This design was run with a modified .lib file in place of the original IHP SG13G2 PDK's. Gate delays, capacitances and power were changed (see the excerpt below), so these are not the results of the original IHP SG13G2. The PDK's .lef, .gds and wire RC files are unchanged.

==> src/rtl/step_ctrl.sv <==
`timescale 1ns/1ps
// -----------------------------------------------------------------------------
// step_ctrl
// Button conditioner and run/stop/single-step controller for the LFSR stage.
// It debounces the run and step push-buttons and toggles between free-run and
// hold. In hold, each step press lets the LFSR see exactly one slow_clk rise.
//
// Ports
//   clk        in   system clock
//   rst        in   asynchronous active-low reset
//   btn_run    in   raw run/stop button, active-high, asynchronous
//   btn_step   in   raw single-step button, active-high, asynchronous
//   slow_clk   in   divided clock feeding the LFSR (asynchronous level)
//   stp        out  1 = hold LFSR, 0 = LFSR advances on slow_clk rise
//   running    out  1 while in RUN
//   step_done  out  one-clk pulse when a single step completes
//   step_cnt   out  completed single steps, wraps at 256
// -----------------------------------------------------------------------------
module step_ctrl #(
    parameter int DB_COUNT = 1_000_000,
    parameter int DB_W     = 20
) (
    input  logic       clk,
    input  logic       rst,
    input  logic       btn_run,
    input  logic       btn_step,
    input  logic       slow_clk,
    output logic       stp,
    output logic       running,
    output logic       step_done,
    output logic [7:0] step_cnt
);

    typedef enum logic [1:0] {
        ST_RUN  = 2'd0,
        ST_STOP = 2'd1,
        ST_ARM  = 2'd2,
        ST_FIRE = 2'd3
    } state_t;

    localparam logic [DB_W-1:0] DB_LAST = DB_W'(DB_COUNT - 1);

    // Bit 0 = run button, bit 1 = step button.
    logic [1:0]           btn_sync1_q, btn_sync2_q;
    logic [1:0]           stable_q, stable_d;
    logic [1:0]           stable_dly_q;
    logic [1:0][DB_W-1:0] db_cnt_q, db_cnt_d;
    logic [1:0]           press_s;

    logic slow_sync1_q, slow_sync2_q, slow_dly_q, slow_rise_q;
    logic slow_rise_d;

    state_t     state_q, state_d;
    logic       stp_q, stp_d;
    logic       running_q, running_d;
    logic       step_done_q, step_done_d;
    logic [7:0] step_cnt_q, step_cnt_d;

    // Debounce: the counter only runs while the synced input disagrees with
    // the accepted value, so any return to agreement restarts the window.
    always_comb begin
        db_cnt_d = db_cnt_q;
        stable_d = stable_q;
        for (int i = 0; i < 2; i++) begin
            if (btn_sync2_q[i] == stable_q[i]) begin
                db_cnt_d[i] = '0;
            end else if (db_cnt_q[i] == DB_LAST) begin
                stable_d[i] = btn_sync2_q[i];
                db_cnt_d[i] = '0;
            end else begin
                db_cnt_d[i] = db_cnt_q[i] + DB_W'(1);
            end
        end
        press_s     = stable_q & ~stable_dly_q;
        // Registered so the FSM reacts three clk after the slow_clk edge.
        slow_rise_d = slow_sync2_q & ~slow_dly_q;
    end

    // Run/stop/step state machine; outputs derive from the next state so
    // they are registered alongside it.
    always_comb begin
        state_d     = state_q;
        step_cnt_d  = step_cnt_q;
        step_done_d = 1'b0;
        case (state_q)
            ST_RUN: begin
                if (press_s[0]) state_d = ST_STOP;
                else            state_d = ST_RUN;
            end
            ST_STOP: begin
                if (press_s[0])      state_d = ST_RUN;
                else if (press_s[1]) state_d = ST_ARM;
                else                 state_d = ST_STOP;
            end
            // Wait for a rise first, so the enabled window starts cleanly
            // after an edge and the LFSR sees only the following one.
            ST_ARM: begin
                if (press_s[0])       state_d = ST_RUN;
                else if (slow_rise_q) state_d = ST_FIRE;
                else                  state_d = ST_ARM;
            end
            ST_FIRE: begin
                if (press_s[0]) begin
                    state_d = ST_RUN;
                end else if (slow_rise_q) begin
                    state_d     = ST_STOP;
                    step_done_d = 1'b1;
                    step_cnt_d  = step_cnt_q + 8'd1;
                end else begin
                    state_d = ST_FIRE;
                end
            end
            default: state_d = ST_RUN;
        endcase
        stp_d     = (state_d == ST_STOP) || (state_d == ST_ARM);
        running_d = (state_d == ST_RUN);
    end

    // All state: synchronizers, debouncers, edge detectors, FSM and outputs.
    always_ff @(posedge clk or negedge rst) begin
        if (!rst) begin
            btn_sync1_q  <= 2'b00;
            btn_sync2_q  <= 2'b00;
            stable_q     <= 2'b00;
            stable_dly_q <= 2'b00;
            db_cnt_q     <= '0;
            slow_sync1_q <= 1'b0;
            slow_sync2_q <= 1'b0;
            slow_dly_q   <= 1'b0;
            slow_rise_q  <= 1'b0;
            state_q      <= ST_RUN;
            stp_q        <= 1'b0;
            running_q    <= 1'b1;
            step_done_q  <= 1'b0;
            step_cnt_q   <= 8'd0;
        end else begin
            btn_sync1_q  <= {btn_step, btn_run};
            btn_sync2_q  <= btn_sync1_q;
            stable_q     <= stable_d;
            stable_dly_q <= stable_q;
            db_cnt_q     <= db_cnt_d;
            slow_sync1_q <= slow_clk;
            slow_sync2_q <= slow_sync1_q;
            slow_dly_q   <= slow_sync2_q;
            slow_rise_q  <= slow_rise_d;
            state_q      <= state_d;
            stp_q        <= stp_d;
            running_q    <= running_d;
            step_done_q  <= step_done_d;
            step_cnt_q   <= step_cnt_d;
        end
    end

    assign stp       = stp_q;
    assign running   = running_q;
    assign step_done = step_done_q;
    assign step_cnt  = step_cnt_q;

endmodule
==> config.mk <==
export PLATFORM = ihp-sg13g2
export DESIGN_NAME = step_ctrl
export DESIGN_NICKNAME = d
export VERILOG_FILES = /design/src/rtl/step_ctrl.sv
export SDC_FILE = /design/constraint.sdc
export NUM_CORES = 1
export LEC_CHECK = 0
export BUFFER_PORTS_ARGS = -buffer_cell sg13g2_buf_2
export CAP_MARGIN = 5
export CORE_MARGIN = 25
export CORE_UTILIZATION = 53
export DETAILED_ROUTE_END_ITERATION = 16
export HOLD_SLACK_MARGIN = 0.12
export LIB_FILES = /design/modified/sg13g2_stdcell_typ_1p20V_25C.lib
export PLACE_DENSITY = 0.77
export SETUP_SLACK_MARGIN = 0.1
export SLEW_MARGIN = 20
export SYNTH_ARGS = -nofsm -noshare
export SYNTH_HDL_FRONTEND = slang
export SYNTH_SLANG_ARGS = --single-unit
==> constraint.sdc <==
create_clock -name clk -period 1.35 [get_ports clk]
set_input_delay 0.27 -clock clk [delete_from_list [all_inputs] [get_ports clk]]
set_output_delay 0.27 -clock clk [all_outputs]
set_load 0.02 [all_outputs]
==> ihp-sg13g2_excerpts/config.mk <==
# From ihp-sg13g2/config.mk (excerpt)
# A value set with ?= is a default, which the design's own settings replace.
export DONT_USE_CELLS += \
sg13g2_lgcp_1 \
sg13g2_sighold \
sg13g2_slgcp_1 \
sg13g2_dfrbp_2
export IO_PLACER_V ?= Metal2
export IO_PLACER_H ?= Metal3
export CORE_MARGIN ?= 17.5
export PLACE_DENSITY ?= 0.65
export MIN_ROUTING_LAYER    ?= Metal2
export MAX_ROUTING_LAYER    ?= Metal5
==> ihp-sg13g2_excerpts/tech.lef <==
# From ihp-sg13g2/lef/sg13g2_tech.lef (excerpt)
LAYER Metal1
  TYPE ROUTING ;
  DIRECTION HORIZONTAL ;
  PITCH 0.42 ;
  WIDTH 0.16 ;
END Metal1
LAYER Metal2
  TYPE ROUTING ;
  DIRECTION VERTICAL ;
  PITCH 0.48 ;
  WIDTH 0.20 ;
END Metal2
LAYER Metal3
  TYPE ROUTING ;
  DIRECTION HORIZONTAL ;
  PITCH 0.42 ;
  WIDTH 0.20 ;
END Metal3
LAYER Metal4
  TYPE ROUTING ;
  DIRECTION VERTICAL ;
  PITCH 0.48 ;
  WIDTH 0.20 ;
END Metal4
LAYER Metal5
  TYPE ROUTING ;
  DIRECTION HORIZONTAL ;
  PITCH 0.42 ;
  WIDTH 0.20 ;
END Metal5
# From ihp-sg13g2/lef/sg13g2_stdcell.lef (excerpt)
SITE CoreSite
  CLASS CORE ;
  SIZE 0.48 BY 3.78 ;
END CoreSite
==> ihp-sg13g2_excerpts/setRC.tcl <==
# From ihp-sg13g2/setRC.tcl (excerpt)
# Resistance in kohm and capacitance in pF, per um of wire. Final timing uses extracted values instead.
set_layer_rc -layer Metal2 -resistance 2.53519E-03 -capacitance 1.69121E-04
set_layer_rc -layer Metal3 -resistance 1.54329E-03 -capacitance 1.82832E-04
set_layer_rc -layer Metal4 -resistance 6.31424E-04 -capacitance 1.66454E-04
set_layer_rc -layer Metal5 -resistance 6.84051E-04 -capacitance 8.57431E-05
set_wire_rc -signal -resistance 2.07259E-03 -capacitance 1.73072E-04
set_wire_rc -clock -resistance 2.48603E-03 -capacitance 1.44812E-04
==> ihp-sg13g2_excerpts/modified/cells.lib <==
/* modified .lib: these are not the original PDK's values */
/* Excerpt of the modified library that the flow read. Cells: for some kinds of gate, the type with
   the most total area after synthesis (run 1). It also covers part of the worst setup path after
   layout (run 1). Some of that path's arcs have their delay table, with only the index points near
   the path's slews and loads. Where several tables fit an arc's edges, the slowest sets its delay;
   tables that set no delay on this path are left out. The other tables are samples, cut to their
   first index points. Other cells, attributes and tables are omitted. */
/* /design/modified/sg13g2_stdcell_typ_1p20V_25C.lib (modified) */
library (sg13g2_stdcell_typ_1p20V_25C) {
  delay_model : table_lookup;
  capacitive_load_unit (1,pf);
  leakage_power_unit : "1pW";
  time_unit : "1ns";
  voltage_unit : "1V";
  nom_voltage : 1.2;
  power_lut_template (POWER_7x7ds1) {
    variable_1 : input_transition_time;
    variable_2 : total_output_net_capacitance;
  }
  lu_table_template (TIMING_DELAY_7x7ds1) {
    variable_1 : input_net_transition;
    variable_2 : total_output_net_capacitance;
  }
  power_lut_template (passive_POWER_7x1ds1) {
    variable_1 : input_transition_time;
  }
  cell (sg13g2_a21o_1) {
    area : 12.7008;
    pin (X) {
      direction : "output";
      function : "((A1*A2)+B1)";
      timing () {
        related_pin : "A2";
        timing_sense : positive_unate;
        timing_type : combinational;
        when : "!B1";
        cell_rise (TIMING_DELAY_7x7ds1) {
          index_1 ("0.0966, 0.174");
          index_2 ("0.001, 0.0234");
          values ( \
            "0.156822, 0.251266", \
            "0.189087, 0.284988" \
          );
        }
      }
    }
    pin (A1) {
      direction : "input";
      capacitance : 0.00334262;
      rise_capacitance : 0.00333328;
      fall_capacitance : 0.00335198;
    }
    pin (A2) {
      direction : "input";
      capacitance : 0.00345303;
      rise_capacitance : 0.00350721;
      fall_capacitance : 0.00339883;
    }
    pin (B1) {
      direction : "input";
      capacitance : 0.0032369;
      rise_capacitance : 0.00331603;
      fall_capacitance : 0.00315779;
    }
  }
  cell (sg13g2_a21oi_1) {
    area : 9.072;
    cell_leakage_power : 74.41;
    pin (Y) {
      direction : "output";
      function : "!((A1*A2)+B1)";
      timing () {
        related_pin : "B1";
        timing_sense : negative_unate;
        timing_type : combinational;
        when : "(A1 * !A2)";
        cell_fall (TIMING_DELAY_7x7ds1) {
          index_1 ("0.0186, 0.0966");
          index_2 ("0.001, 0.0234");
          values ( \
            "0.0296073, 0.0988896", \
            "0.0585845, 0.160296" \
          );
        }
      }
    }
    pin (A1) {
      direction : "input";
      capacitance : 0.00370712;
      rise_capacitance : 0.00367268;
      fall_capacitance : 0.00374156;
    }
    pin (A2) {
      direction : "input";
      capacitance : 0.00375087;
      rise_capacitance : 0.00380786;
      fall_capacitance : 0.00369389;
    }
    pin (B1) {
      direction : "input";
      capacitance : 0.0035403;
      rise_capacitance : 0.00362702;
      fall_capacitance : 0.00345358;
    }
  }
  cell (sg13g2_and4_1) {
    area : 14.5152;
    cell_leakage_power : 148.871;
    pin (X) {
      direction : "output";
      function : "(A*B*C*D)";
      timing () {
        related_pin : "A";
        timing_sense : positive_unate;
        timing_type : combinational;
        cell_rise (TIMING_DELAY_7x7ds1) {
          index_1 ("0.0186, 0.0966");
          index_2 ("0.001, 0.0234, 0.039");
          values ( \
            "0.0864751, 0.149454, 0.184086", \
            "0.109334, 0.172834, 0.207404" \
          );
        }
      }
    }
    pin (A) {
      direction : "input";
      capacitance : 0.0031281;
      rise_capacitance : 0.00311045;
      fall_capacitance : 0.00314574;
    }
    pin (B) {
      direction : "input";
      capacitance : 0.00329444;
      rise_capacitance : 0.00333994;
      fall_capacitance : 0.00324893;
    }
    pin (C) {
      direction : "input";
      capacitance : 0.00328837;
      rise_capacitance : 0.00334616;
      fall_capacitance : 0.00323058;
    }
    pin (D) {
      direction : "input";
      capacitance : 0.00329888;
      rise_capacitance : 0.00336913;
      fall_capacitance : 0.00322861;
    }
  }
  cell (sg13g2_buf_2) {
    area : 9.072;
    cell_leakage_power : 99.8498;
    pin (X) {
      direction : "output";
      function : "A";
    }
    pin (A) {
      direction : "input";
      capacitance : 0.00295976;
      rise_capacitance : 0.00300919;
      fall_capacitance : 0.00291034;
    }
  }
  cell (sg13g2_buf_8) {
    area : 23.5872;
    pin (X) {
      direction : "output";
      function : "A";
      timing () {
        related_pin : "A";
        timing_sense : positive_unate;
        timing_type : combinational;
        cell_rise (TIMING_DELAY_7x7ds1) {
          index_1 ("0.0966, 0.174");
          index_2 ("0.001, 0.1872, 0.312");
          values ( \
            "0.10211, 0.182788, 0.23044", \
            "0.128921, 0.211739, 0.259289" \
          );
        }
      }
    }
    pin (A) {
      direction : "input";
      capacitance : 0.00967933;
      rise_capacitance : 0.009841;
      fall_capacitance : 0.00951767;
    }
  }
  cell (sg13g2_dfrbpq_1) {
    area : 48.9888;
    cell_leakage_power : 587.093;
    pin (Q) {
      direction : "output";
      function : "IQ";
    }
    pin (CLK) {
      direction : "input";
      capacitance : 0.00285277;
      rise_capacitance : 0.00305843;
      fall_capacitance : 0.00261283;
      internal_power () {
        rise_power (passive_POWER_7x1ds1) {
          index_1 ("0.0186, 0.0966");
          values ( \
            "0.0107154, 0.0103407" \
          );
        }
      }
    }
    pin (D) {
      direction : "input";
      capacitance : 0.00146221;
      rise_capacitance : 0.00145182;
      fall_capacitance : 0.00147261;
    }
    pin (RESET_B) {
      direction : "input";
      capacitance : 0.00523926;
      rise_capacitance : 0.00524949;
      fall_capacitance : 0.00523073;
    }
    ff (IQ,IQN) {
      clear : "RESET_B'";
      clocked_on : "CLK";
      next_state : "D";
    }
  }
  cell (sg13g2_dfrbpq_2) {
    area : 50.8032;
    pin (Q) {
      direction : "output";
      function : "IQ";
      timing () {
        related_pin : "CLK";
        timing_sense : non_unate;
        timing_type : rising_edge;
        cell_fall (TIMING_DELAY_7x7ds1) {
          index_1 ("0.0186, 0.0966");
          index_2 ("0.001, 0.0468, 0.078");
          values ( \
            "0.233514, 0.320837, 0.369919", \
            "0.286122, 0.373344, 0.422479" \
          );
        }
      }
    }
    pin (CLK) {
      direction : "input";
      capacitance : 0.00286243;
      rise_capacitance : 0.00306844;
      fall_capacitance : 0.00262208;
    }
    pin (D) {
      direction : "input";
      capacitance : 0.00146598;
      rise_capacitance : 0.00145573;
      fall_capacitance : 0.00147624;
    }
    pin (RESET_B) {
      direction : "input";
      capacitance : 0.00528464;
      rise_capacitance : 0.00529531;
      fall_capacitance : 0.00527575;
    }
    ff (IQ,IQN) {
      clear : "RESET_B'";
      clocked_on : "CLK";
      next_state : "D";
    }
  }
  cell (sg13g2_inv_1) {
    area : 5.4432;
    cell_leakage_power : 73.0837;
    pin (Y) {
      direction : "output";
      function : "!(A)";
      timing () {
        related_pin : "A";
        timing_sense : negative_unate;
        timing_type : combinational;
        cell_rise (TIMING_DELAY_7x7ds1) {
          index_1 ("0.0186, 0.0966");
          index_2 ("0.001, 0.0234, 0.039");
          values ( \
            "0.0275567, 0.113762, 0.171704", \
            "0.0533768, 0.170688, 0.230938" \
          );
        }
      }
    }
    pin (A) {
      direction : "input";
      capacitance : 0.00410045;
      rise_capacitance : 0.00417446;
      fall_capacitance : 0.00402647;
    }
  }
  cell (sg13g2_mux2_1) {
    area : 18.144;
    cell_leakage_power : 256.193;
    pin (X) {
      direction : "output";
      function : "(!S*A0)+(S*A1)";
      timing () {
        related_pin : "A0";
        timing_sense : positive_unate;
        timing_type : combinational;
        cell_rise (TIMING_DELAY_7x7ds1) {
          index_1 ("0.0186, 0.0966");
          index_2 ("0.001, 0.0234");
          values ( \
            "0.0723191, 0.136964", \
            "0.104828, 0.169777" \
          );
        }
      }
    }
    pin (A0) {
      direction : "input";
      capacitance : 0.00375374;
      rise_capacitance : 0.00381106;
      fall_capacitance : 0.00369641;
    }
    pin (A1) {
      direction : "input";
      capacitance : 0.00389422;
      rise_capacitance : 0.00395132;
      fall_capacitance : 0.00383713;
    }
    pin (S) {
      direction : "input";
      capacitance : 0.00681792;
      rise_capacitance : 0.0068804;
      fall_capacitance : 0.00675544;
    }
  }
  cell (sg13g2_nand4_1) {
    area : 10.8864;
    cell_leakage_power : 54.9431;
    pin (Y) {
      direction : "output";
      function : "!(A*B*C*D)";
      timing () {
        related_pin : "A";
        timing_sense : negative_unate;
        timing_type : combinational;
        cell_rise (TIMING_DELAY_7x7ds1) {
          index_1 ("0.0186, 0.0966");
          index_2 ("0.001, 0.0234, 0.039");
          values ( \
            "0.0212584, 0.0707869, 0.104511", \
            "0.0409697, 0.104518, 0.139261" \
          );
        }
      }
    }
    pin (A) {
      direction : "input";
      capacitance : 0.00404815;
      rise_capacitance : 0.00409248;
      fall_capacitance : 0.00400381;
    }
    pin (B) {
      direction : "input";
      capacitance : 0.00424458;
      rise_capacitance : 0.00438084;
      fall_capacitance : 0.0041083;
    }
    pin (C) {
      direction : "input";
      capacitance : 0.00427099;
      rise_capacitance : 0.00442517;
      fall_capacitance : 0.00411681;
    }
    pin (D) {
      direction : "input";
      capacitance : 0.00422907;
      rise_capacitance : 0.00440099;
      fall_capacitance : 0.00405716;
    }
  }
  cell (sg13g2_nor2_1) {
    area : 7.2576;
    cell_leakage_power : 53.9003;
    pin (Y) {
      direction : "output";
      function : "!(A+B)";
      internal_power () {
        related_pin : "B";
        rise_power (POWER_7x7ds1) {
          index_1 ("0.0186, 0.0966");
          index_2 ("0.001, 0.0234, 0.039");
          values ( \
            "0.00126675, 0.00150368, 0.0015051", \
            "0.00121944, 0.00136004, 0.00138018" \
          );
        }
      }
    }
    pin (A) {
      direction : "input";
      capacitance : 0.00428736;
      rise_capacitance : 0.00424717;
      fall_capacitance : 0.00432754;
    }
    pin (B) {
      direction : "input";
      capacitance : 0.00411587;
      rise_capacitance : 0.00421981;
      fall_capacitance : 0.00401193;
    }
  }
  cell (sg13g2_nor4_2) {
    area : 21.7728;
    pin (Y) {
      direction : "output";
      function : "!(A+B+C+D)";
      timing () {
        related_pin : "A";
        timing_sense : negative_unate;
        timing_type : combinational;
        cell_rise (TIMING_DELAY_7x7ds1) {
          index_1 ("0.0186, 0.0966, 0.174");
          index_2 ("0.001, 0.0468, 0.078");
          values ( \
            "0.134557, 0.467198, 0.690298", \
            "0.165359, 0.498665, 0.722566", \
            "0.18551, 0.522301, 0.746456" \
          );
        }
      }
    }
    pin (A) {
      direction : "input";
      capacitance : 0.00812002;
      rise_capacitance : 0.00802621;
      fall_capacitance : 0.00821381;
    }
    pin (B) {
      direction : "input";
      capacitance : 0.0080612;
      rise_capacitance : 0.00803673;
      fall_capacitance : 0.00808564;
    }
    pin (C) {
      direction : "input";
      capacitance : 0.0079976;
      rise_capacitance : 0.00803721;
      fall_capacitance : 0.007958;
    }
    pin (D) {
      direction : "input";
      capacitance : 0.0078029;
      rise_capacitance : 0.00806334;
      fall_capacitance : 0.00754246;
    }
  }
  cell (sg13g2_o21ai_1) {
    area : 9.072;
    cell_leakage_power : 88.648;
    pin (Y) {
      direction : "output";
      function : "!((A1+A2)*B1)";
      timing () {
        related_pin : "A1";
        timing_sense : negative_unate;
        timing_type : combinational;
        cell_rise (TIMING_DELAY_7x7ds1) {
          index_1 ("0.0186, 0.0966, 0.174");
          index_2 ("0.001, 0.0234, 0.039");
          values ( \
            "0.0695152, 0.232572, 0.344223", \
            "0.0991622, 0.266273, 0.378219", \
            "0.118439, 0.295116, 0.407471" \
          );
        }
      }
    }
    pin (A1) {
      direction : "input";
      capacitance : 0.00485503;
      rise_capacitance : 0.00498842;
      fall_capacitance : 0.00472164;
    }
    pin (A2) {
      direction : "input";
      capacitance : 0.00481046;
      rise_capacitance : 0.00507966;
      fall_capacitance : 0.00454127;
    }
    pin (B1) {
      direction : "input";
      capacitance : 0.00462187;
      rise_capacitance : 0.00475145;
      fall_capacitance : 0.00449228;
    }
  }
  cell (sg13g2_or4_1) {
    area : 14.5152;
    cell_leakage_power : 79.4298;
    pin (X) {
      direction : "output";
      function : "(A+B+C+D)";
      timing () {
        related_pin : "B";
        timing_sense : positive_unate;
        timing_type : combinational;
        cell_fall (TIMING_DELAY_7x7ds1) {
          index_1 ("0.0186, 0.0966");
          index_2 ("0.001, 0.0234");
          values ( \
            "0.204897, 0.303132", \
            "0.234872, 0.333283" \
          );
        }
      }
    }
    pin (A) {
      direction : "input";
      capacitance : 0.00315718;
      rise_capacitance : 0.00317324;
      fall_capacitance : 0.00314111;
    }
    pin (B) {
      direction : "input";
      capacitance : 0.00304652;
      rise_capacitance : 0.00308935;
      fall_capacitance : 0.00300371;
    }
    pin (C) {
      direction : "input";
      capacitance : 0.00300656;
      rise_capacitance : 0.00306875;
      fall_capacitance : 0.00294437;
    }
    pin (D) {
      direction : "input";
      capacitance : 0.00290639;
      rise_capacitance : 0.00303362;
      fall_capacitance : 0.00277917;
    }
  }
  cell (sg13g2_xnor2_1) {
    area : 14.5152;
    cell_leakage_power : 204.505;
    pin (Y) {
      direction : "output";
      function : "!(A^B)";
      timing () {
        related_pin : "A";
        timing_sense : non_unate;
        timing_type : combinational;
        cell_rise (TIMING_DELAY_7x7ds1) {
          index_1 ("0.0186, 0.0966");
          index_2 ("0.001, 0.0234, 0.039");
          values ( \
            "0.0582038, 0.199464, 0.295691", \
            "0.0876734, 0.233884, 0.330501" \
          );
        }
      }
      internal_power () {
        related_pin : "B";
        rise_power (POWER_7x7ds1) {
          index_1 ("0.0186, 0.0966, 0.174");
          index_2 ("0.001, 0.0234");
          values ( \
            "0.00612509, 0.00609963", \
            "0.00586545, 0.00598684", \
            "0.00586975, 0.00599758" \
          );
        }
      }
    }
    pin (A) {
      direction : "input";
      capacitance : 0.00747698;
      rise_capacitance : 0.00752112;
      fall_capacitance : 0.00743284;
    }
    pin (B) {
      direction : "input";
      capacitance : 0.00676745;
      rise_capacitance : 0.00679578;
      fall_capacitance : 0.00673912;
    }
  }
}
(results with the modified .lib)
* Cells and area after synthesis (run 1), for the excerpt's cell types
** Instances and area
- dfrbpq_1 :: count 65, area of all instances 3184.3 sq um
- xnor2_1 :: count 27, area of all instances 391.9 sq um
- nor2_1 :: count 34, area of all instances 246.8 sq um
- nand4_1 :: count 16, area of all instances 174.2 sq um
- a21oi_1 :: count 11, area of all instances 99.8 sq um
- o21ai_1 :: count 10, area of all instances 90.7 sq um
- inv_1 :: count 12, area of all instances 65.3 sq um
- or4_1 :: count 4, area of all instances 58.1 sq um
- mux2_1 :: count 3, area of all instances 54.4 sq um
- buf_2 :: count 5, area of all instances 45.4 sq um
- nor4_2 :: count 2, area of all instances 43.5 sq um
- and4_1 :: count 2, area of all instances 29.0 sq um
- a21o_1 :: count 1, area of all instances 12.7 sq um
- types not in the excerpt (15) :: count 84, area of all instances 840.0 sq um
- total :: count 276, area of all instances 5336.1 sq um

* Worst setup path after layout (run 1), arc by arc
Extracted parasitics: loads include the wires, and delays are computed at the effective capacitance, not at the whole load.
** Launch
- Kind :: reg2reg
- Clock arrival at the launching flip-flop :: 0.3786 ns
** Arcs
- dfrbpq_2 :: arc CLK->Q, edge in and out rise->fall, wire delay to the input 0.0000 ns, input slew 0.0383 ns, load 0.0181 pF, cell delay 0.2792 ns, output arrival 0.6578 ns
- or4_1 :: arc B->X, edge in and out fall->fall, wire delay to the input 0.0002 ns, input slew 0.0565 ns, load 0.0116 pF, cell delay 0.2657 ns, output arrival 0.9237 ns
- nor4_2 :: arc A->Y, edge in and out fall->rise, wire delay to the input 0.0001 ns, input slew 0.0771 ns, load 0.0093 pF, cell delay 0.2183 ns, output arrival 1.1421 ns
- a21o_1 :: arc A2->X, edge in and out rise->rise, wire delay to the input 0.0001 ns, input slew 0.1679 ns, load 0.0160 pF, cell delay 0.2504 ns, output arrival 1.3926 ns
- buf_8 :: arc A->X, edge in and out rise->rise, wire delay to the input 0.0002 ns, input slew 0.1049 ns, load 0.0501 pF, cell delay 0.1258 ns, output arrival 1.5186 ns
- a21oi_1 :: arc B1->Y, edge in and out rise->fall, wire delay to the input 0.0013 ns, input slew 0.0437 ns, load 0.0032 pF, cell delay 0.0466 ns, output arrival 1.5666 ns
** At the end point
- Arrival time :: 1.5666 ns
- Required time :: 1.5522 ns
- Setup slack :: -0.0144 ns

(results with the modified .lib)
==> results of run 1 <==
==> per-stage QoR <==
stage               area (sq um)  hold WS [ns]
detailed placement          6000         0.261
global placement            6000         0.263
CTS                         6810         0.218
global route                7130         0.220
finish                      7130         0.243
floorplan                   5390         0.260
==> cell families (layout without fill, tap and decap cells) <==
| group | after synthesis | count (layout) | share of synthesized area |
|---|---|---|---|
| buf+inv | 20 | 154 | 0.0262 |
| mux | 3 | 3 | 0.0102 |
| flops | 65 | 65 | 0.597 |
| compound gates | 23 | 23 | 0.0401 |
| xor+xnor | 39 | 39 | 0.106 |
| simple gates | 126 | 126 | 0.221 |
==> worst max-delay path, cell delays in order, from the launching register on <==
cell      delay, ns
dfrbpq_2       0.28
or4_1          0.27
nor4_2         0.22
a21o_1         0.25
buf_8          0.13
a21oi_1        0.05
==> Yosys cell counts (4+ instances only) <==
master / count / area share
nor3_1: 8 / 0.014
nand4_1: 16 / 0.033
dfrbpq_1: 65 / 0.60
nor2b_1: 4 / 0.0068
xnor2_1: 27 / 0.073
nand3_1: 11 / 0.019
xor2_1: 12 / 0.033
o21ai_1: 10 / 0.017
nor2_1: 34 / 0.046
nand2_1: 20 / 0.027
or4_1: 4 / 0.011
nor4_1: 9 / 0.018
inv_1: 12 / 0.012
a21oi_1: 11 / 0.019
buf_2: 5 / 0.0085
nand2b_1: 4 / 0.0068
==> power groups by stage <==
stage / registers, mW / clock network [mW] / logic (mW)
2_1_floorplan: 2.59 / 0 / 0.0231
3_3_place_gp: 2.58 / 0 / 0.0856
3_5_place_dp: 2.58 / 0 / 0.0870
4_1_cts: 2.55 / 1.50 / 0.0923
5_1_grt: 2.56 / 1.59 / 0.114
6_report: 2.56 / 1.46 / 0.103
==> layout by cell type, fill, tap and decap left out, drive strengths merged <==
cell type    count
buf            139
dfrbpq          65
nor2            34
xnor2           27
nand2           20
nand4           16
inv             12
xor2            12
nand3           11
nor4            11
a21oi           11
o21ai           10
nor3             8
nand2b           4
or4              4
nor2b            4
or3              3
nand3b           3
mux2             3
dlygate4sd3      3
or2              2
and4             2
and2             2
and3             2
a22oi            1
a21o             1
==> path summary, 6_finish.rpt <==
kind                                           endpoint                   start  slack (ns)  cells past startpoint
worst max-delay path             db_cnt_q[18]$_DFF_PN0_   db_cnt_q[6]$_DFF_PN0_       -0.01                      5
worst min-delay path              db_cnt_q[8]$_DFF_PN0_                     rst        0.24                      1
worst max register to register   db_cnt_q[18]$_DFF_PN0_   db_cnt_q[6]$_DFF_PN0_       -0.01                      5
worst min register to register   slow_sync2_q$_DFF_PN0_  slow_sync1_q$_DFF_PN0_        0.27                      0
max in group asynchronous       step_cnt[0]$_DFFE_PN0P_                     rst        0.69                      3
min in group clk                 slow_sync2_q$_DFF_PN0_  slow_sync1_q$_DFF_PN0_        0.27                      0
==> area by class of cell <==
cell class                      count  area [sq um]
Sequential cell                    65          3230
Fill cell                         399          2690
Multi-Input combinational cell    191          2170
Timing Repair Buffer              110          1130
Clock buffer                       32           528
Inverter                           12          65.3
==> repair_timing <==
item,CTS,global route
resized for setup,24,42
hold buffers,3,0
pin swaps,16,24
endpoints found under the hold margin,3,0
setup endpoints to repair,27,40
setup buffers,12,12
==> routing by layer <==
metal / part of all wire / GRT usage / up-vias
Metal1: - / - / 1264
Metal2: 0.54 / 0.149 / 1077
Metal3: 0.41 / 0.0817 / 80
Metal4: 0.047 / 0.00165 / 2
Metal5: 0.0038 / 0 / -
==> sequential cells by signal, indices dropped and copies added, names as in the netlist, 2 cells and up <==
name and flops:
db_cnt_q 40, btn_sync1_q 2, stable_q 2, step_cnt 8, state_q 2, btn_sync2_q 2, stable_dly_q 2
==> qor.yml, run 1 <==
status: "complete, but fails checks"
violations: "fanout limit, setup timing"
drtIter0Drc: 194
finalWorstSetupSlack_ns: -0.0144
crit_path_start_kind: "flop"
cts_buffers: 17
ys_ff_latch: 65
swShare: 0.160
syn_area_per_cell_sq_um: 19.3
cp.arrival_ns: 1.57
diodes: 0
worstHoldPathType: "in -> async"
endpoint_kind: "flop"
gr-total-overflow: 0
cts.sinks: 65
clockPowerShare: 0.355
powerDensity_mw_per_mm2: 579
instances_no_fill: 410
leakagePower_nw: 185
netlist_area_sq_mm: 0.00534
hold_viol_final: 0
num_tap_cells: 0
p_comb_frac: 0.025
wl_metal2_um: 4960
max_freq_mhz: 733
peakVddDrop_v: 0.00502
internal_power_mw: 3.46
wl_metal3_um: 3720
drtPass1Iterations: 4
drc: 0
path_clk_slew_ns: 0.04
setup.worst_path.class: "reg -> reg"
root_buffer: "buf_4"
cts_tree: "built"
fin_util: 0.726
drv_fanout: 1
via_count: 2423
routed_wl_um: 9140
ys_warn_count: 1
ant_nets: 0
rows: 26
p_total_mw: 4.13
maxSlewHeadroom: 0.899
dpl.hpwl_um: 5860
cts_buffer_depth: 2
vias_per_cell: 5.91
core_sq_mm: 0.00981
syn_nets: 281
setup-tns-final_ns: -0.0329
ys_seq_area_frac: 0.597
seq_power_share: 0.620
cts_htree_levels: 4
clock_latency_ns: 0.38
antenna_found_initial: 0
period_share: 1.01
finalSetupViolations: 4
synth_ff_type: "dfrbpq_1"
die_w_um: 150
worst_pin_slew_ns: 0.253
wl_per_cell_um: 22.3
portBuffers: 15
grt_max_degree: 17
drive_above_1_share: 0.320
power.switching_uw: 661
fp.dieH_um: 150
gp_congestion: 0.460
skew_ns: 0.00764
grt_pass1_wl_um: 14100
rsz0062_at_grt: "true"
crit_fanout: 6
area_delta_synth_final_pct: 33.6
required_ns: 1.55
nets: 402
max_cap_viol_count: 0
ys_types: 28
synthesis.instances: 276
dieArea_sq_mm: 0.0226
grt_pass1_vias: 2322
gr-usage-all-layers: 0.0560
dr_wl_metal4_um: 425
drv_slew: 0
min_period_ns: 1.36
start_util: 0.544
place_ws_ns: -0.0772
dp.cells: 351
pin_count: 16
Note: power is estimated with default switching activity, not from simulation.
==> run 2: changes to the inputs <==
Settings changed: CTS_BUF_LIST set to sg13g2_buf_16.
(results with the modified .lib)
==> qor.yml, run 2 (same netlist as run 1, synthesis figures left out) <==
slowest_delay_ns: 0.28
fin_util: 0.758
root_buffer: "buf_16"
hold_viol_final: 0
portBuffers: 15
start_util: 0.544
powerDensity_mw_per_mm2: 659
path_clk_slew_ns: 0.03
peakVddDrop_v: 0.00378
clock_latency_ns: 0.25
drtPass1Iterations: 4
drive_above_1_share: 0.276
cts_buffers: 17
dp.cells: 351
dieArea_sq_mm: 0.0226
worst_pin_slew_ns: 0.250
cp.arrival_ns: 1.41
gr-total-overflow: 0
violations: "fanout limit, setup timing"
setup-tns-final_ns: -0.152
cts_buffer_depth: 2
ant_nets: 0
gp_congestion: 0.460
status: "complete, but fails checks"
maxSlewHeadroom: 0.900
crit_fanout: 5
dpl.hpwl_um: 5860
drv_slew: 0
core_sq_mm: 0.00981
final_cell_mix: "buf_1 (60), dfrbpq_1 (40), nor2_1 (31), buf_2 (29)"
grt_pass1_vias: 2302
finalWorstSetupSlack_ns: -0.0291
num_tap_cells: 0
nFillCells: 355
critical_path_buf_inv_count: 3
largest_reg_flops: 40
endpoint_kind: "flop"
antenna_found_initial: 0
top_register: "db_cnt_q"
leakagePower_nw: 178
stdcell_area_sq_mm: 0.00743
gr-usage-all-layers: 0.0557
drc: 0
min_period_ns: 1.38
max_cap_viol_count: 0
cts_htree_levels: 4
fp.dieH_um: 150
cts_tree: "built"
cts.sinks: 65
setup.worst_path.class: "reg -> reg"
pin_count: 16
finalSetupViolations: 8
drtIter0Drc: 187
area_delta_synth_final_pct: 39.3
grt_max_degree: 17
grt_pass1_wl_um: 14000
skew_ns: 0.0144
worstHoldPathType: "in -> reg"
vias_per_cell: 6.19
routed_wl_um: 9900
die_w_um: 150
drv_fanout: 1
rows: 26
rsz0062_at_grt: "true"
max_freq_mhz: 725
holdWs_ns: 0.139
required_ns: 1.38
layout_commonest_cell: "buf_1"
crit_path_start_kind: "flop"
diodes: 0
slowest_stage: "dfrbpq_2"
critPathTopFamily: "simple AND/OR/NAND/NOR gates"
via_count: 2539
instances_no_fill: 410
period_share: 1.02
dpl_cell_area_sq_mm: 0.00600
nets: 402
crit_path_cell_trace: "nand4_1, buf_4, buf_8, nor4_2, buf_2, xnor2_1, nor2_1"
place_ws_ns: -0.0772
wl_per_cell_um: 24.2
p_total_mw: 4.90
-- run 2: cell types whose count changed in the layout (fill, tap and decap cells not counted) --
cell,delta
dlygate4sd3_1,-3
buf_2,-18
dfrbpq_1,+2
nor2_1,+1
buf_1,+3
dfrbpq_2,-2
inv_1,+15
buf_4,+2
nor2_2,-1
buf_8,-16
buf_16,+17
-- run 2: what timing repair did --
| action | in CTS | in global routing |
|---|---|---|
| pin swaps | 11 | 32 |
| setup buffers | 8 | 19 |
| endpoints found under the hold margin | 0 | 0 |
| endpoints found under the setup margin | 25 | 40 |
| gates resized for setup | 14 | 47 |
| hold buffers | 0 | 0 |
-- run 2: area by class of cell --
cell class | instances | area [sq um] | share of cell area
inverter | 12 | 65.3 | 0.00879
sequential | 65 | 3230 | 0.434
clock buffer | 17 | 771 | 0.104
timing repair buffer | 110 | 1120 | 0.151
clock inverter | 15 | 81.6 | 0.0110
multi-input combinational | 191 | 2160 | 0.291
-- run 2: metal layers --
layer,track usage,up-vias,wire length [um]
Metal5,0,-,0
Metal4,0.00227,0,591
Metal3,0.0806,115,3940
Metal2,0.148,1159,5370
Metal1,-,1265,-
-- run 2: power breakdown --
part | switching, mW | internal [mW]
registers | 0.0110 | 2.56
logic | 0.0646 | 0.0355
clock network | 0.782 | 1.45
total | 0.857 | 4.04
-- run 2: path summary, 6_finish.rpt --
path | depth (start not counted) | slack [ns] | from | endpoint
max | 7 | -0.03 | db_cnt_q[6]$_DFF_PN0_ | db_cnt_q[13]$_DFF_PN0_
min reg2reg | 0 | 0.27 | slow_sync1_q$_DFF_PN0_ | slow_sync2_q$_DFF_PN0_
min | 1 | 0.14 | btn_step | btn_sync1_q[1]$_DFF_PN0_
max reg2reg | 7 | -0.03 | db_cnt_q[6]$_DFF_PN0_ | db_cnt_q[13]$_DFF_PN0_
max in group asynchronous | 3 | 0.55 | rst | db_cnt_q[26]$_DFF_PN0_
min in group asynchronous | 1 | 0.39 | rst | db_cnt_q[9]$_DFF_PN0_
==> run 3: changes to the inputs <==
--- a/config.mk
+++ b/config.mk
@@ -7,5 +7,5 @@
 export LEC_CHECK = 0
 export BUFFER_PORTS_ARGS = -buffer_cell sg13g2_buf_2
-export CAP_MARGIN = 5
+export CAP_MARGIN = 20
 export CORE_MARGIN = 25
 export CORE_UTILIZATION = 53
@@ -14,5 +14,5 @@
 export HOLD_SLACK_MARGIN = 0.12
 export LIB_FILES = /design/modified/sg13g2_stdcell_typ_1p20V_25C.lib
-export PLACE_DENSITY = 0.77
+export PLACE_DENSITY = 0.76
 export SETUP_SLACK_MARGIN = 0.1
 export SLEW_MARGIN = 20
==> constraint.sdc (replaced) <==
create_clock -name clk -period 1.35 [get_ports clk]
set_input_delay 0.2025 -clock clk [delete_from_list [all_inputs] [get_ports clk]]
set_output_delay 0.2025 -clock clk [all_outputs]
set_load 0.02 [all_outputs]
(results with the modified .lib)
==> qor.yml, run 3 (same netlist as run 1, synthesis figures left out) <==
status: "complete, but fails checks"
violations: "fanout limit, setup timing"
powerDensity_mw_per_mm2: 651
cts_buffer_depth: 2
via_count: 2526
peakVddDrop_v: 0.00472
drtPass1Iterations: 4
area_delta_synth_final_pct: 40.7
gp_congestion: 0.471
finalWorstSetupSlack_ns: -0.0257
worstHoldPathType: "reg -> reg"
min_to: "slow_sync2_q$_DFF_PN0_"
largest_reg_flops: 40
antenna_found_initial: 0
max_cap_viol_count: 0
holdWs_ns: 0.273
finalSetupViolations: 10
hold_depth: 0
num_tap_cells: 0
highest-signal-layer: "Metal4"
gr-total-overflow: 0
grt_pass1_vias: 2344
setup-tns-final_ns: -0.143
top_register: "db_cnt_q"
crit_path_start_kind: "flop"
worst_pin_slew_ns: 0.271
setup.worst_path.class: "reg -> reg"
wl_metal2_um: 5650
drtIter0Drc: 259
r2r-end: "db_cnt_q[37]$_DFF_PN0_"
hold_start: "slow_sync1_q$_DFF_PN0_"
maxSlewHeadroom: 0.892
grt_pass1_wl_um: 14000
drv_fanout: 1
dieArea_sq_mm: 0.0226
die_w_um: 150
diodes: 0
r2r_setup_slack_ns: -0.03
nets: 413
p_total_mw: 4.89
path_clk_slew_ns: 0.03
cts.sinks: 65
wl_metal3_um: 3890
dpl.hpwl_um: 5820
ant_nets: 0
cts_buffers: 17
gr-usage-all-layers: 0.0558
reg2reg_depth: 6
regToRegStartpoint: "db_cnt_q[25]$_DFF_PN0_"
clock_latency_ns: 0.25
dpl_cell_area_sq_mm: 0.00598
rsz0062_at_grt: "true"
drc: 0
pin_count: 16
leakagePower_nw: 173
routed_wl_um: 10200
required_ns: 1.42
root_buffer: "buf_16"
rows: 26
grt_max_degree: 17
crit_fanout: 7
drive_above_1_share: 0.268
stdcell_area_sq_mm: 0.00751
start_util: 0.544
skew_ns: 0.00729
core_sq_mm: 0.00981
hold_viol_final: 0
cp.arrival_ns: 1.44
min_period_ns: 1.38
period_share: 1.02
final_cell_mix: "buf_1 (75), dfrbpq_1 (42), nor2_1 (28), inv_1 (27), xnor2_1 (27)"
cts_tree: "built"
dr_wl_metal4_um: 637
portBuffers: 15
layout_commonest_cell: "buf_1"
drv_slew: 0
cts_htree_levels: 4
max_freq_mhz: 727
fp.dieH_um: 150
vias_per_cell: 6.00
endpoint_kind: "flop"
wl_per_cell_um: 24.2
[run 3: cell count changes in the layout (fill, tap and decap cells not counted), sizes merged]
| cell | before | now |
|---|---|---|
| dlygate4sd3 | 0 | 3 |
| buf | 127 | 135 |
[run 3: worst max-delay path by stage]
stage                           start                     end  slack, ns  cells past startpoint
2_1_floorplan   db_cnt_q[0]$_DFF_PN0_  db_cnt_q[16]$_DFF_PN0_       0.07                      5
3_3_place_gp    db_cnt_q[7]$_DFF_PN0_  db_cnt_q[15]$_DFF_PN0_       0.03                      5
3_5_place_dp    db_cnt_q[6]$_DFF_PN0_  db_cnt_q[18]$_DFF_PN0_      0.008                      4
4_1_cts        db_cnt_q[23]$_DFF_PN0_  db_cnt_q[33]$_DFF_PN0_       0.03                      6
5_1_grt         db_cnt_q[6]$_DFF_PN0_  db_cnt_q[15]$_DFF_PN0_      -0.08                      6
6_report       db_cnt_q[25]$_DFF_PN0_  db_cnt_q[37]$_DFF_PN0_      -0.03                      6
[run 3: final cells by class]
| cell class | instances | area (sq um) |
|---|---|---|
| clock buffer | 17 | 771 |
| timing repair buffer | 121 | 1160 |
| fill | 345 | 2300 |
| inverter | 12 | 65.3 |
| sequential | 65 | 3230 |
| clock inverter | 15 | 81.6 |
| multi-input combinational | 191 | 2210 |
[run 3: timing repair]
action / in CTS / in global routing
hold endpoints to repair: 3 / 0
setup buffers: 14 / 23
pin swaps: 15 / 42
hold buffers: 3 / 0
endpoints found under the setup margin: 22 / 32
gates resized for setup: 14 / 51
[run 3: metrics by stage]
stage	cells	util	setup slack [ns]
floorplan	276	-	0.0655
global placement	349	0.609	0.0337
detailed placement	349	0.609	0.00807
CTS	398	0.718	0.0337
global route	421	0.765	-0.0782
finish	421	0.765	-0.0257
[run 3: power breakdown]
| group | total (mW) | internal, mW | switching [mW] |
|---|---|---|---|
| logic | 0.100 | 0.0345 | 0.0659 |
| registers | 2.57 | 2.56 | 0.0103 |
| clock network | 2.22 | 1.45 | 0.772 |
| total | 4.89 | 4.04 | 0.848 |
[run 3: critical path: stages (launching register included)]
cell	delay, ns
dfrbpq_1	0.28
buf_1	0.15
and2_1	0.13
nand4_1	0.21
o21ai_1	0.18
buf_4	0.19
a21oi_1	0.06
[run 3: per-layer routing]
| metal | up-vias | GRT usage |
|---|---|---|
| Metal1 | 1284 | - |
| Metal2 | 1134 | 0.145 |
| Metal3 | 108 | 0.0843 |
| Metal4 | 0 | 0.00124 |
| Metal5 | - | 0 |
